**config.mk**
```make
export PLATFORM = asap7
export DESIGN_NAME = pc_next_unit
export DESIGN_NICKNAME = d
export VERILOG_FILES = /design/src/rtl/pc_next_unit.sv
export SDC_FILE = /design/constraint.sdc
export NUM_CORES = 1
export LEC_CHECK = 0
export BUFFER_PORTS_ARGS = -buffer_cell BUFx2_ASAP7_75t_R
export CAP_MARGIN = 20
export CORE_MARGIN = 2.5
export CORE_UTILIZATION = 35
export CORNER = TC
export DETAILED_ROUTE_END_ITERATION = 10
export PLACE_DENSITY = 0.59
export SLEW_MARGIN = 20
export SYNTH_ARGS = -nofsm -noshare
export SYNTH_HDL_FRONTEND = slang
export SYNTH_SLANG_ARGS = --single-unit
```
**constraint.sdc**
```tcl
# times in ps, capacitances in fF
create_clock -name CLK -period 1130 [get_ports CLK]
set_input_delay 113 -clock CLK [delete_from_list [all_inputs] [get_ports CLK]]
set_output_delay 113 -clock CLK [all_outputs]
set_load 5 [all_outputs]
```
**src/rtl/pc_next_unit.sv**
```systemverilog
// Program-counter stage: PC register, next-PC select, sticky halt and misalignment flags.
// Define PC_RETIRE_CNT_EN to add the retired-instruction counter output retired_cnt.
module pc_next_unit #(
    parameter logic [31:0] RESET_PC = 32'h0000_0000,
    parameter int          ADDR_W   = 32
) (
    input  logic              CLK,
    input  logic              Reset,
    input  logic              PCWre,
    input  logic [1:0]        PCSrc,
    input  logic [ADDR_W-1:0] imm_ext,
    input  logic [25:0]       jaddr,
    output logic [ADDR_W-1:0] pc,
`ifdef PC_RETIRE_CNT_EN
    output logic [31:0]       retired_cnt,
`endif
    output logic [ADDR_W-1:0] pc_plus4,
    output logic              halted,
    output logic              misalign_err
);

    typedef enum logic {
        RUN  = 1'b0,
        HALT = 1'b1
    } state_t;

    localparam logic [1:0] SRC_SEQ    = 2'b00;
    localparam logic [1:0] SRC_BRANCH = 2'b01;
    localparam logic [1:0] SRC_JUMP   = 2'b10;

    state_t            state_q, state_d;
    logic [ADDR_W-1:0] pc_q, pc_d;
    logic              misalign_q, misalign_d;
    logic [ADDR_W-1:0] branch_target;
    logic [ADDR_W-1:0] jump_target;
    logic [ADDR_W-1:0] next_pc;
    logic              advance;

    assign pc_plus4      = pc_q + 32'd4;
    assign branch_target = pc_plus4 + (imm_ext << 2);
    assign jump_target   = {pc_plus4[31:28], jaddr, 2'b00};
    assign advance       = (state_q == RUN) && PCWre;

    // Reserved select 2'b11 falls back to sequential fetch without flagging anything.
    always_comb begin
        next_pc = pc_plus4;
        case (PCSrc)
            SRC_SEQ:    next_pc = pc_plus4;
            SRC_BRANCH: next_pc = branch_target;
            SRC_JUMP:   next_pc = jump_target;
            default:    next_pc = pc_plus4;
        endcase
    end

    always_comb begin
        state_d    = state_q;
        pc_d       = pc_q;
        misalign_d = misalign_q;
        if (state_q == RUN) begin
            if (PCWre) begin
                pc_d = next_pc;
                if (next_pc[1:0] != 2'b00) begin
                    misalign_d = 1'b1;
                end
            end else begin
                state_d = HALT;
            end
        end
    end

    always_ff @(posedge CLK) begin
        if (!Reset) begin
            state_q    <= RUN;
            pc_q       <= RESET_PC;
            misalign_q <= 1'b0;
        end else begin
            state_q    <= state_d;
            pc_q       <= pc_d;
            misalign_q <= misalign_d;
        end
    end

`ifdef PC_RETIRE_CNT_EN
    logic [31:0] retired_q, retired_d;

    always_comb begin
        retired_d = retired_q;
        if (advance) begin
            retired_d = retired_q + 32'd1;
        end
    end

    always_ff @(posedge CLK) begin
        if (!Reset) begin
            retired_q <= 32'd0;
        end else begin
            retired_q <= retired_d;
        end
    end

    assign retired_cnt = retired_q;
`else
    logic unused_advance;
    assign unused_advance = advance;
`endif

    assign pc           = pc_q;
    assign halted       = (state_q == HALT);
    assign misalign_err = misalign_q;

endmodule
```
Yosys cells after proc, flatten, opt, wreduce, memory -nomap -nowiden
Cells that the tools add are included.
{"block": "totals", "regBits": 34, "input_bits": 63, "out_inout_bits": 66, "word_cells": 14}
{"block": "op_classes", "n_addsub": 2, "n_eq_ne": 2, "muxes": 3, "n_bitwise": 1, "n_reduce_logical": 3}
{"cell": "$pmux W32 S2", "n": 1}
{"cell": "$add A32 B3 Y32 const B", "n": 1}
{"cell": "$add A32 B32 Y32", "n": 1}
{"cell": "$reduce_and A3 Y1", "n": 1}
{"cell": "$eq A2 B1 Y1 const B", "n": 1}
{"cell": "$eq A2 B2 Y1 const B", "n": 1}
{"cell": "$mux W1", "n": 2}
{"cell": "$reduce_and A2 Y1", "n": 1}
{"cell": "$reduce_bool A2 Y1", "n": 1}
{"cell": "$not A1 Y1", "n": 1}

Depth between registers and ports, before layout
Gate-level depths: netlist (run 1).
{"block": "logic_depth", "depth_word": 5, "mapped_depth": 15, "ltp_nobuf": 14}

Worst setup path before layout (run 1)
Ideal clock, no wire load.
{"block": "synth_path", "path_type": "register to register", "from": "register pc_q[2], in the netlist pc[2]", "to": "register pc_q[31], in the netlist pc[31]", "setup_time_ps": 20.4, "arrival_time_ps": 539.6, "required_ps": 1109.6, "slack_ps": 570.1, "path_stages_with_launch": 15, "path_buffers": 3, "period_less_slack_ps": 559.9, "cell_sequence": "DFFHQNx1 > BUFx3 > OR5x1 > BUFx6f > OR4x1 > BUFx6f > OR3x1 > XNOR2x2 > INVx2 > XNOR2x2 > OR4x1 > AO32x1 > OR4x1 > XOR2x2 > AO22x1"}
{"block": "synth_via", "elab_chain_cells": 3}
{"item": "from (decl)", "line": "32", "source": "logic [ADDR_W-1:0] pc_q, pc_d;"}
{"item": "from (signal assigned)", "line": "78", "source": "pc_q <= pc_d;"}
{"item": "$add A32 B3 Y32", "line": "39", "source": "assign pc_plus4 = pc_q + 32'd4;"}
{"item": "net pc_plus4[29]", "line": "17", "source": "output logic [ADDR_W-1:0] pc_plus4,"}
{"item": "$add A32 B32 Y32", "line": "40", "source": "assign branch_target = pc_plus4 + (imm_ext << 2);"}
{"item": "$pmux W32 S2", "line": "47", "source": "case (PCSrc)"}
The timed path passes the listed nets, and every way through them passes these cells.
A chain may end at the register's enable or synchronous reset.

Final worst setup path (run 1)
{"block": "layout_path", "from": "register pc_q[2], in the netlist pc[2]", "to": "register pc_q[31], in the netlist pc[31]"}
{"block": "layout_via", "elab_chain_cells": 3}
{"item": "$add A32 B3 Y32 *", "line": "39"}
{"item": "$add A32 B32 Y32", "line": "40"}
{"item": "$pmux W32 S2 *", "line": "47"}
Mark *: on every way between the ends. The rest lies on a longest branch, timed or not.

==> metrics.txt, run 1 <==
status finished clean; clock root buffer BUFx4; die outline width 20.6 um; Initial DRC Count 202; Final ANT Viol Nets 0; placed cells 936; die area 425 um2; number of max-cap violations 0; Startpoint Class flip-flop; top cell type by total area after synthesis DFFHQNx1; final hold violation count 0; core area 239 um2; worst setup path class flip-flop to flip-flop; Mapped Avg Cell Area 0.116 um2; Mapped Cells 738; Rel. slew slack 0.384; port bufs 126; ant diodes 0; Routability Congestion 0.574; fill count 1,325; syn nets 802; WL M2 1070 um; via count 7,681; Crit Reg-Reg Endpoint pc[31]; final WL 2610 um; yosys warns 1; H-tree depth 2; M3 wire length 1170 um; P_leak 77.9 nW; reg2reg path depth 11; Worst-Margin Slew 197 ps; ys async rst share 0; CTS sink cnt 34; post-layout util 0.397; first-pass GRT wire length 3870 um; share of layout cells above drive strength 1 0.454; register area share after synthesis 0.116; total negative setup slack 0 ps; flops & latches, synth 34; Post-CTS Setup Bufs 0; drt pass-1 iters 4; Clock Latency Late Sink 58 ps; CTS tree built; total power 0.169 mW; r2r startpoint pc[2]; post-DR wirelength/cell 2.77 um; mapped cell area 85.2 um2; top-area cell type share of the netlist area 0.116; fmax 1.46 GHz; PostCTS Resize Cnt 0; max-slew violations 0; Die H 20.6 um; clk slew on worst S/H paths 27 ps; post-route DRC violation count 0; Area contributors post-synth DFFHQNx1, XNOR2x2, OA211x2; Overflow after GRT 0; vias per std cell 8.14; crit end category flip-flop; pin count of the biggest net entering global routing 30; RSZ-0062 raised after global routing false; vias in the first global route 6,808; Critical Path End pc[31]; Multi-input gate area 68.7 um2; hold slack 68.2 ps; GRT Total Usage 0.0704; I/O Pins 129; Non-Filler Instances 944; Clock Path Buffers 2; Clock Skew 2.95 ps; row count 57; Power per Cell Area 1780 mW/mm2; VDD IR-drop max 0.000653 V; Final min period 684 ps; Final setup viols 0; top_reg_cell synth DFFHQNx1; crit share post-route 0.606; r2r setup slk 446 ps; Layout area overhead 11.6%; critical path peak fanout 18; initial core utilization 0.356; crit path from pc[2]; Worst Hold Class flip-flop to flip-flop; post-detail-place hpwl 2060 um; CTS buffer count 5; Arr. time, crit path 731 ps; CP Data Required Time 1177 ps; M4 wire length 220 um; nets@finish 893; Synth cell types 42; cts hold-fix bufs 0; register area 9.91 um2
==> Yosys cell counts, types with 13 or more instances <==
master / number
AND2x2: 39
AND3x1: 27
AO21x1: 57
AO221x1: 26
AOI21x1: 21
BUFx2: 36
DFFHQNx1: 34
INVx1: 70
MAJx2: 16
NAND2x1: 30
NOR2x1: 32
NOR3x1: 13
OA211x2: 43
OA21x2: 34
OAI21x1: 16
OR2x2: 18
OR3x1: 38
OR4x1: 29
XNOR2x2: 56
==> per-stage QoR <==
step	cell area (um2)	worst slack (ps)
floorplan	85.2	570
global placement	94.4	455
detailed placement	94.4	455
CTS	95.1	456
global route	95.1	432
finish	95.1	446
==> report_power, final <==
| group | switching [mW] | total (mW) | internal (mW) |
|---|---|---|---|
| clock | 0.0155 | 0.0249 | 0.00934 |
| combinational | 0.0531 | 0.0991 | 0.0459 |
| sequential | 0.00616 | 0.0452 | 0.0390 |
==> kinds of logic (layout without fill, tap and decap cells) <==
group | after synthesis | count (layout) | synth area share
simple gates | 254 | 254 | 0.286
compound gates | 249 | 249 | 0.361
xor+xnor | 70 | 70 | 0.132
fa+ha+maj | 17 | 17 | 0.0270
buf+inv | 114 | 206 | 0.0773
flops | 34 | 34 | 0.116
==> critical path: stages, from the launching register on <==
cell      delay (ps)
DFFHQNx1          88
OR5x1            114
OR4x1            116
OR3x1             58
XNOR2x2           40
INVx2             19
XNOR2x2           40
OR4x1             45
AO32x1            33
OR4x1             41
XOR2x2            36
AO22x1            21
==> layer usage <==
layer,global-route usage,vias up,part of all wire
M1,-,2901,-
M6,0,0,0
M4,0.0193,95,0.084
M5,0.0266,2,0.054
M3,0.133,416,0.45
M7,0,-,0
M2,0.163,4267,0.41
==> worst min path at each step <==
stage | cells after the start | endpoint | startpoint | slack [ps]
floorplan | 2 | halted | halted | 80
global placement | 2 | misalign_err | misalign_err | 68
detailed placement | 2 | misalign_err | misalign_err | 68
CTS | 2 | misalign_err | misalign_err | 68
global route | 2 | misalign_err | misalign_err | 70
finish | 2 | misalign_err | misalign_err | 68
==> placed cells by master (no fill, tap or decap), types with 2 or more instances in the layout <==
master,synthesis,final
AO32x1,7,7
AND4x1,11,11
OA22x2,3,3
OR3x1,38,38
OAI21x1,16,16
BUFx2,36,126
AOI21x1,21,21
INVx3,0,2
OA21x2,34,34
BUFx4,0,5
OA211x2,43,43
NAND3x1,4,4
AO221x1,26,26
AOI211x1,11,11
MAJx2,16,16
AOI22x1,7,7
INVx1,70,70
XNOR2x1,2,2
OR2x2,18,18
NOR2x1,32,32
AND3x1,27,27
OA31x2,10,10
NOR3x1,13,13
NAND2x1,30,30
AND5x1,5,5
OR4x1,29,29
AO31x2,3,3
AND2x2,39,39
OR5x1,6,6
XOR2x2,12,12
AOI221x1,5,5
DFFHQNx1,34,34
XNOR2x2,56,56
AO21x1,57,57
AO211x2,3,3
==> state kept, by name (all words and copies together) (netlist names) <==
name          cells
halted            1
pc               32
misalign_err      1
==> layout make-up <==
| type | instances | share of cell area |
|---|---|---|
| tap | 114 | 0.0349 |
| multi-input combinational | 590 | 0.723 |
| clock inverter | 3 | 0.00261 |
| clock buffer | 5 | 0.00536 |
| timing repair buffer | 127 | 0.0975 |
| inverter | 71 | 0.0328 |
| sequential | 34 | 0.104 |
No activity file was read; power rests on OpenSTA's default activity.
==> inputs of run 2 (changes only) <==
clock period = 640 ps   (was 1130 ps; I/O delays follow)
==> run 2 against run 1 <==
Total power increased by 78%. Cell count up 1.7%. Sequential share of layout area is 0.15 points lower. Critical path depth did not move. Routed wire length is 1.5% higher. Global-route usage increased by 0.083 points. Combinational power up 84%. Setup slack worse by 380 ps. Final area grew 1.5%. Largest cell class unchanged. Core utilization increased by 0.59 points. Clock power rose by 77%. Via count up 0.98%.
==> metrics.txt, run 2 (synthesis gave the netlist of run 1 again) <==
Overflow after GRT 0 (unchanged); Clock Skew 3.59 ps (+0.632 ps); post-DR wirelength/cell 2.76 um (-0.20%); vias per std cell 8.08 (-0.71%); RSZ-0062 raised after global routing false; Post-CTS Setup Bufs 0 (unchanged); Worst-Margin Slew 184 ps (-13.4 ps); P_leak 80.6 nW (+3.4%); pin count of the biggest net entering global routing 30 (unchanged); Power per Cell Area 3120 mW/mm2 (+76%); worst setup path class flip-flop to flip-flop; reg2reg path depth 11 (unchanged); I/O Pins 129 (unchanged); Clock Path Buffers 2 (unchanged); first-pass GRT wire length 3930 um (+1.6%); number of max-cap violations 0 (unchanged); final hold violation count 0 (unchanged); Crit Reg-Reg Endpoint pc[31]; clk slew on worst S/H paths 25 ps (-2 ps); row count 57 (unchanged); initial core utilization 0.356 (unchanged); core area 239 um2 (unchanged); CTS buffer count 5 (unchanged); crit end category flip-flop; final WL 2650 um (+1.5%); status finished clean; Final setup viols 0 (unchanged); Routability Congestion 0.586 (+2.2%); total negative setup slack 0 ps (unchanged); cts hold-fix bufs 0 (unchanged); total power 0.302 mW (+78%); max-slew violations 0 (unchanged); Rel. slew slack 0.426 (+0.0418); Die H 20.6 um (unchanged); Critical Path End pc[31]; Startpoint Class flip-flop; share of layout cells above drive strength 1 0.465 (+0.0103); critical path peak fanout 15 (-3); Initial DRC Count 177 (-12%); drt pass-1 iters 4 (unchanged); commonest non-fill, non-tap cells in the layout BUFx2, INVx1, AO21x1; die outline width 20.6 um (unchanged); r2r setup slk 63 ps (-382 ps); CTS sink cnt 34 (unchanged); clock root buffer BUFx4; nets@finish 909 (+1.8%); H-tree depth 2 (unchanged); crit path from pc[5]; ant diodes 0 (unchanged); Worst Hold Class primary input to flip-flop; CTS tree built; post-layout util 0.403 (+0.00591); PostCTS Resize Cnt 0 (unchanged); crit share post-route 0.901 (+0.295); Largest register FFs 32 (unchanged); Arr. time, crit path 623 ps (-108 ps); GRT Total Usage 0.0712 (+0.000834); die area 425 um2 (unchanged); Final min period 577 ps (-108 ps); Layout area overhead 13.3%; r2r startpoint pc[5]; fmax 1.73 GHz (+19%); vias in the first global route 6,930 (+1.8%); Final ANT Viol Nets 0 (unchanged); most common cell after layout, fill and taps aside BUFx2; post-detail-place hpwl 2090 um (+1.5%); Clock Latency Late Sink 58 ps (about the same); VDD IR-drop max 0.000823 V (+26%); post-route DRC violation count 0 (unchanged); port bufs 126 (unchanged); via count 7,756 (+0.98%); CP Data Required Time 686 ps (-491 ps)
==> run 2: changes by cell type in the layout (fill, tap and decap cells not counted), sizes merged <==
| cell | previous run | this run |
|---|---|---|
| BUF | 132 | 149 |
| INV | 74 | 73 |
==> run 2: power by group <==
group	leakage, nW	internal (mW)	switching, mW
clock network	0.887	0.0183	0.0258
logic	72.0	0.0832	0.0989
registers	7.64	0.0688	0.00644
==> run 2: metrics by stage <==
stage                     setup slack (ps)  cell area, um2  hold slack, ps  instances
after floorplan                       80.1            85.2            79.6        738
after global placement                72.6            95.8            68.6        952
after detailed placement              71.2            95.8            68.5        952
after CTS                             72.9            96.5            37.8        960
after global routing                  51.4            96.5            39.4        960
final                                 63.5            96.5            38.4        960
==> run 2: layout make-up <==
class	instances	area, um2
timing repair buffer	143	10.7
multi-input combinational	590	68.7
clock inverter	2	0.146
fill	1320	143
clock buffer	6	0.627
inverter	71	3.12
tap	114	3.32
sequential	34	9.91
==> run 2: worst min-delay path by stage <==
stage                  from           end  slack, ps  cells past startpoint
6_report           jaddr[6]         pc[8]         38                      3
5_1_grt            jaddr[9]        pc[11]         39                      3
4_1_cts            jaddr[6]         pc[8]         38                      3
3_5_place_dp   misalign_err  misalign_err         69                      2
3_3_place_gp   misalign_err  misalign_err         69                      2
2_1_floorplan        halted        halted         80                      2
==> run 2: critical path: stages (launching register included) <==
cell	delay (ps)
DFFHQNx1	57
OR5x1	74
OR4x1	90
BUFx3	43
NOR3x1	25
XNOR2x2	42
XNOR2x2	43
OR4x1	48
AO32x1	34
OR4x1	42
XOR2x2	36
AO22x1	21
==> run 2: routing by layer <==
layer / GRT usage / vias to the layer above / wire length, um
M1: - / 2934 / -
M2: 0.159 / 4280 / 1050
M3: 0.140 / 446 / 1230
M4: 0.0200 / 96 / 228
M5: 0.0263 / 0 / 141
M6: 0 / 0 / 0
M7: 0 / - / 0
==> inputs of run 3 (changes only) <==
CELL_PAD_IN_SITES_DETAIL_PLACEMENT = 0   (was unset)
CELL_PAD_IN_SITES_GLOBAL_PLACEMENT = 1   (was unset)
PLACE_DENSITY = 0.72   (was 0.59)
SKIP_CTS_REPAIR_TIMING = 1   (was unset)
==> run 3 against run 2 <==
Cell count decreased by 0.52%. Clock skew decreased by 0.34 ps. Core utilization about the same. Register-to-register slack improved by 4 ps. Hold slack improved by 0.65 ps. Die area unchanged. Count of clock-buffer cells in the layout increased by 2. Via count decreased by 1.4%. Highest routed layer unchanged.
==> metrics.txt, run 3 (synthesis gave the netlist of run 1 again) <==
placed cells 947 (-0.53%); via count 7,650 (-1.4%); VDD IR-drop max 0.00126 V (+54%); Startpoint Class flip-flop; Final ANT Viol Nets 0 (unchanged); Clock Path Buffers 2 (unchanged); commonest non-fill, non-tap cells in the layout BUFx2, INVx1, AO21x1; P_leak 80.6 nW (about the same); Non-Filler Instances 955 (-0.52%); Hold Crit Depth 3 (unchanged); initial core utilization 0.356 (unchanged); Power per Cell Area 3320 mW/mm2 (+6.3%); max-slew violations 0 (unchanged); final setup margin 67.4 ps (+3.95 ps); Hold Crit Endpoint pc[8]; final hold violation count 0 (unchanged); clk slew on worst S/H paths 25 ps (about the same); Largest register FFs 32 (unchanged); r2r setup slk 67 ps (+4 ps); crit share post-route 0.895 (-0.00617); row count 57 (unchanged); die outline width 20.6 um (unchanged); Final min period 573 ps (-3.95 ps); Clock Latency Late Sink 57 ps (about the same); Routability Congestion 0.594 (+1.2%); reg2reg path depth 12 (+1); post-route DRC violation count 0 (unchanged); post-DR wirelength/cell 2.76 um (-0.12%); CP peak stage delay 77 ps (-14 ps); Worst Hold Class primary input to flip-flop; crit end category flip-flop; fmax 1.75 GHz (+0.69%); I/O Pins 129 (unchanged); critical path peak fanout 18 (+3); fill count 1,309 (-0.83%); worst path cell trace OR5x1, OR4x1, BUFx3, OR3x1, XNOR2x2, INVx2, XNOR2x2, OR4x1, AO32x1, OR4x1, XOR2x2, AO22x1; ant diodes 0 (unchanged); Overflow after GRT 0 (unchanged); CTS sink cnt 34 (unchanged); Multi-input gate area 68.7 um2 (unchanged); CP Data Required Time 686 ps (about the same); register area 9.91 um2 (unchanged); nets@finish 904 (-0.55%); vias in the first global route 6,678 (-3.6%); Rel. slew slack 0.408 (-0.0178); pin count of the biggest net entering global routing 30 (unchanged); r2r startpoint pc[5]; Clock Skew 3.25 ps (-0.336 ps); status finished clean; CP max stage cell DFFHQNx1; clock root buffer BUFx4; GRT Total Usage 0.0709 (-0.000339); total negative setup slack 0 ps (unchanged); port bufs 126 (unchanged); most common cell after layout, fill and taps aside BUFx2; Layout area overhead 13.3% (about the same); Hold Path Origin jaddr[6]; final WL 2630 um (-0.64%); total power 0.321 mW (+6.4%); dpl ws 69.1 ps (-2.07 ps); number of max-cap violations 0 (unchanged); vias per std cell 8.01 (-0.85%); RSZ-0062 raised after global routing false; core area 239 um2 (unchanged); Initial DRC Count 241 (+36%); post-detail-place hpwl 2090 um (-0.16%); first-pass GRT wire length 3880 um (-1.4%); Final setup viols 0 (unchanged); share of layout cells above drive strength 1 0.461 (-0.00318); Arr. time, crit path 619 ps (-4 ps); Worst-Margin Slew 189 ps (+5.68 ps); Die H 20.6 um (unchanged); H-tree depth 2 (unchanged); Crit Reg-Reg Endpoint pc[31]; CP most frequent cell OR4x1; hold slack 39.1 ps (+0.645 ps); CTS tree built; die area 425 um2 (unchanged); worst setup path class flip-flop to flip-flop; CTS buffer count 5 (unchanged); drt pass-1 iters 4 (unchanged)
[run 3: layout make-up]
cell class,instances,area share
Timing Repair Buffer,138,0.106
Multi-Input combinational cell,590,0.712
Inverter,71,0.0323
Tap cell,114,0.0344
Sequential cell,34,0.103
Clock buffer,8,0.0131
[run 3: power by group]
| group | internal (mW) | switching [mW] |
|---|---|---|
| Sequential | 0.0689 | 0.00745 |
| Clock | 0.0390 | 0.0258 |
| Combinational | 0.0824 | 0.0973 |
| Total | 0.190 | 0.131 |
[run 3: how the worst max path moves through the flow]
stage                     start     end  slack [ps]  cells past startpoint
final                     pc[5]  pc[31]          67                     12
after global routing      pc[5]  pc[31]          51                     12
after CTS                 pc[5]  pc[31]          69                     12
after detailed placement  pc[5]  pc[31]          69                     12
after global placement    pc[5]  pc[31]          71                     11
after floorplan           pc[2]  pc[31]          80                     14
[run 3: worst max-delay path: cells and delay by family, from the launching register on]
kind	cells	cell delay [ps]
xor+xnor	3	114
simple gates	5	251
compound gates	2	55
buf+inv	2	53
flops	1	77
[run 3: metrics by stage]
stage / area, um2 / utilization
after floorplan: 85.2 / -
after global placement: 95.3 / 0.398
after detailed placement: 95.3 / 0.398
after CTS: 96.6 / 0.404
after global routing: 96.6 / 0.404
final: 96.6 / 0.404
[run 3: per-layer routing]
| layer | wire length, um | vias up | track usage |
|---|---|---|---|
| M7 | 0 | - | 0 |
| M6 | 0 | 0 | 0 |
| M5 | 136 | 0 | 0.0266 |
| M4 | 237 | 84 | 0.0210 |
| M3 | 1210 | 432 | 0.134 |
| M2 | 1050 | 4212 | 0.163 |
| M1 | - | 2922 | - |
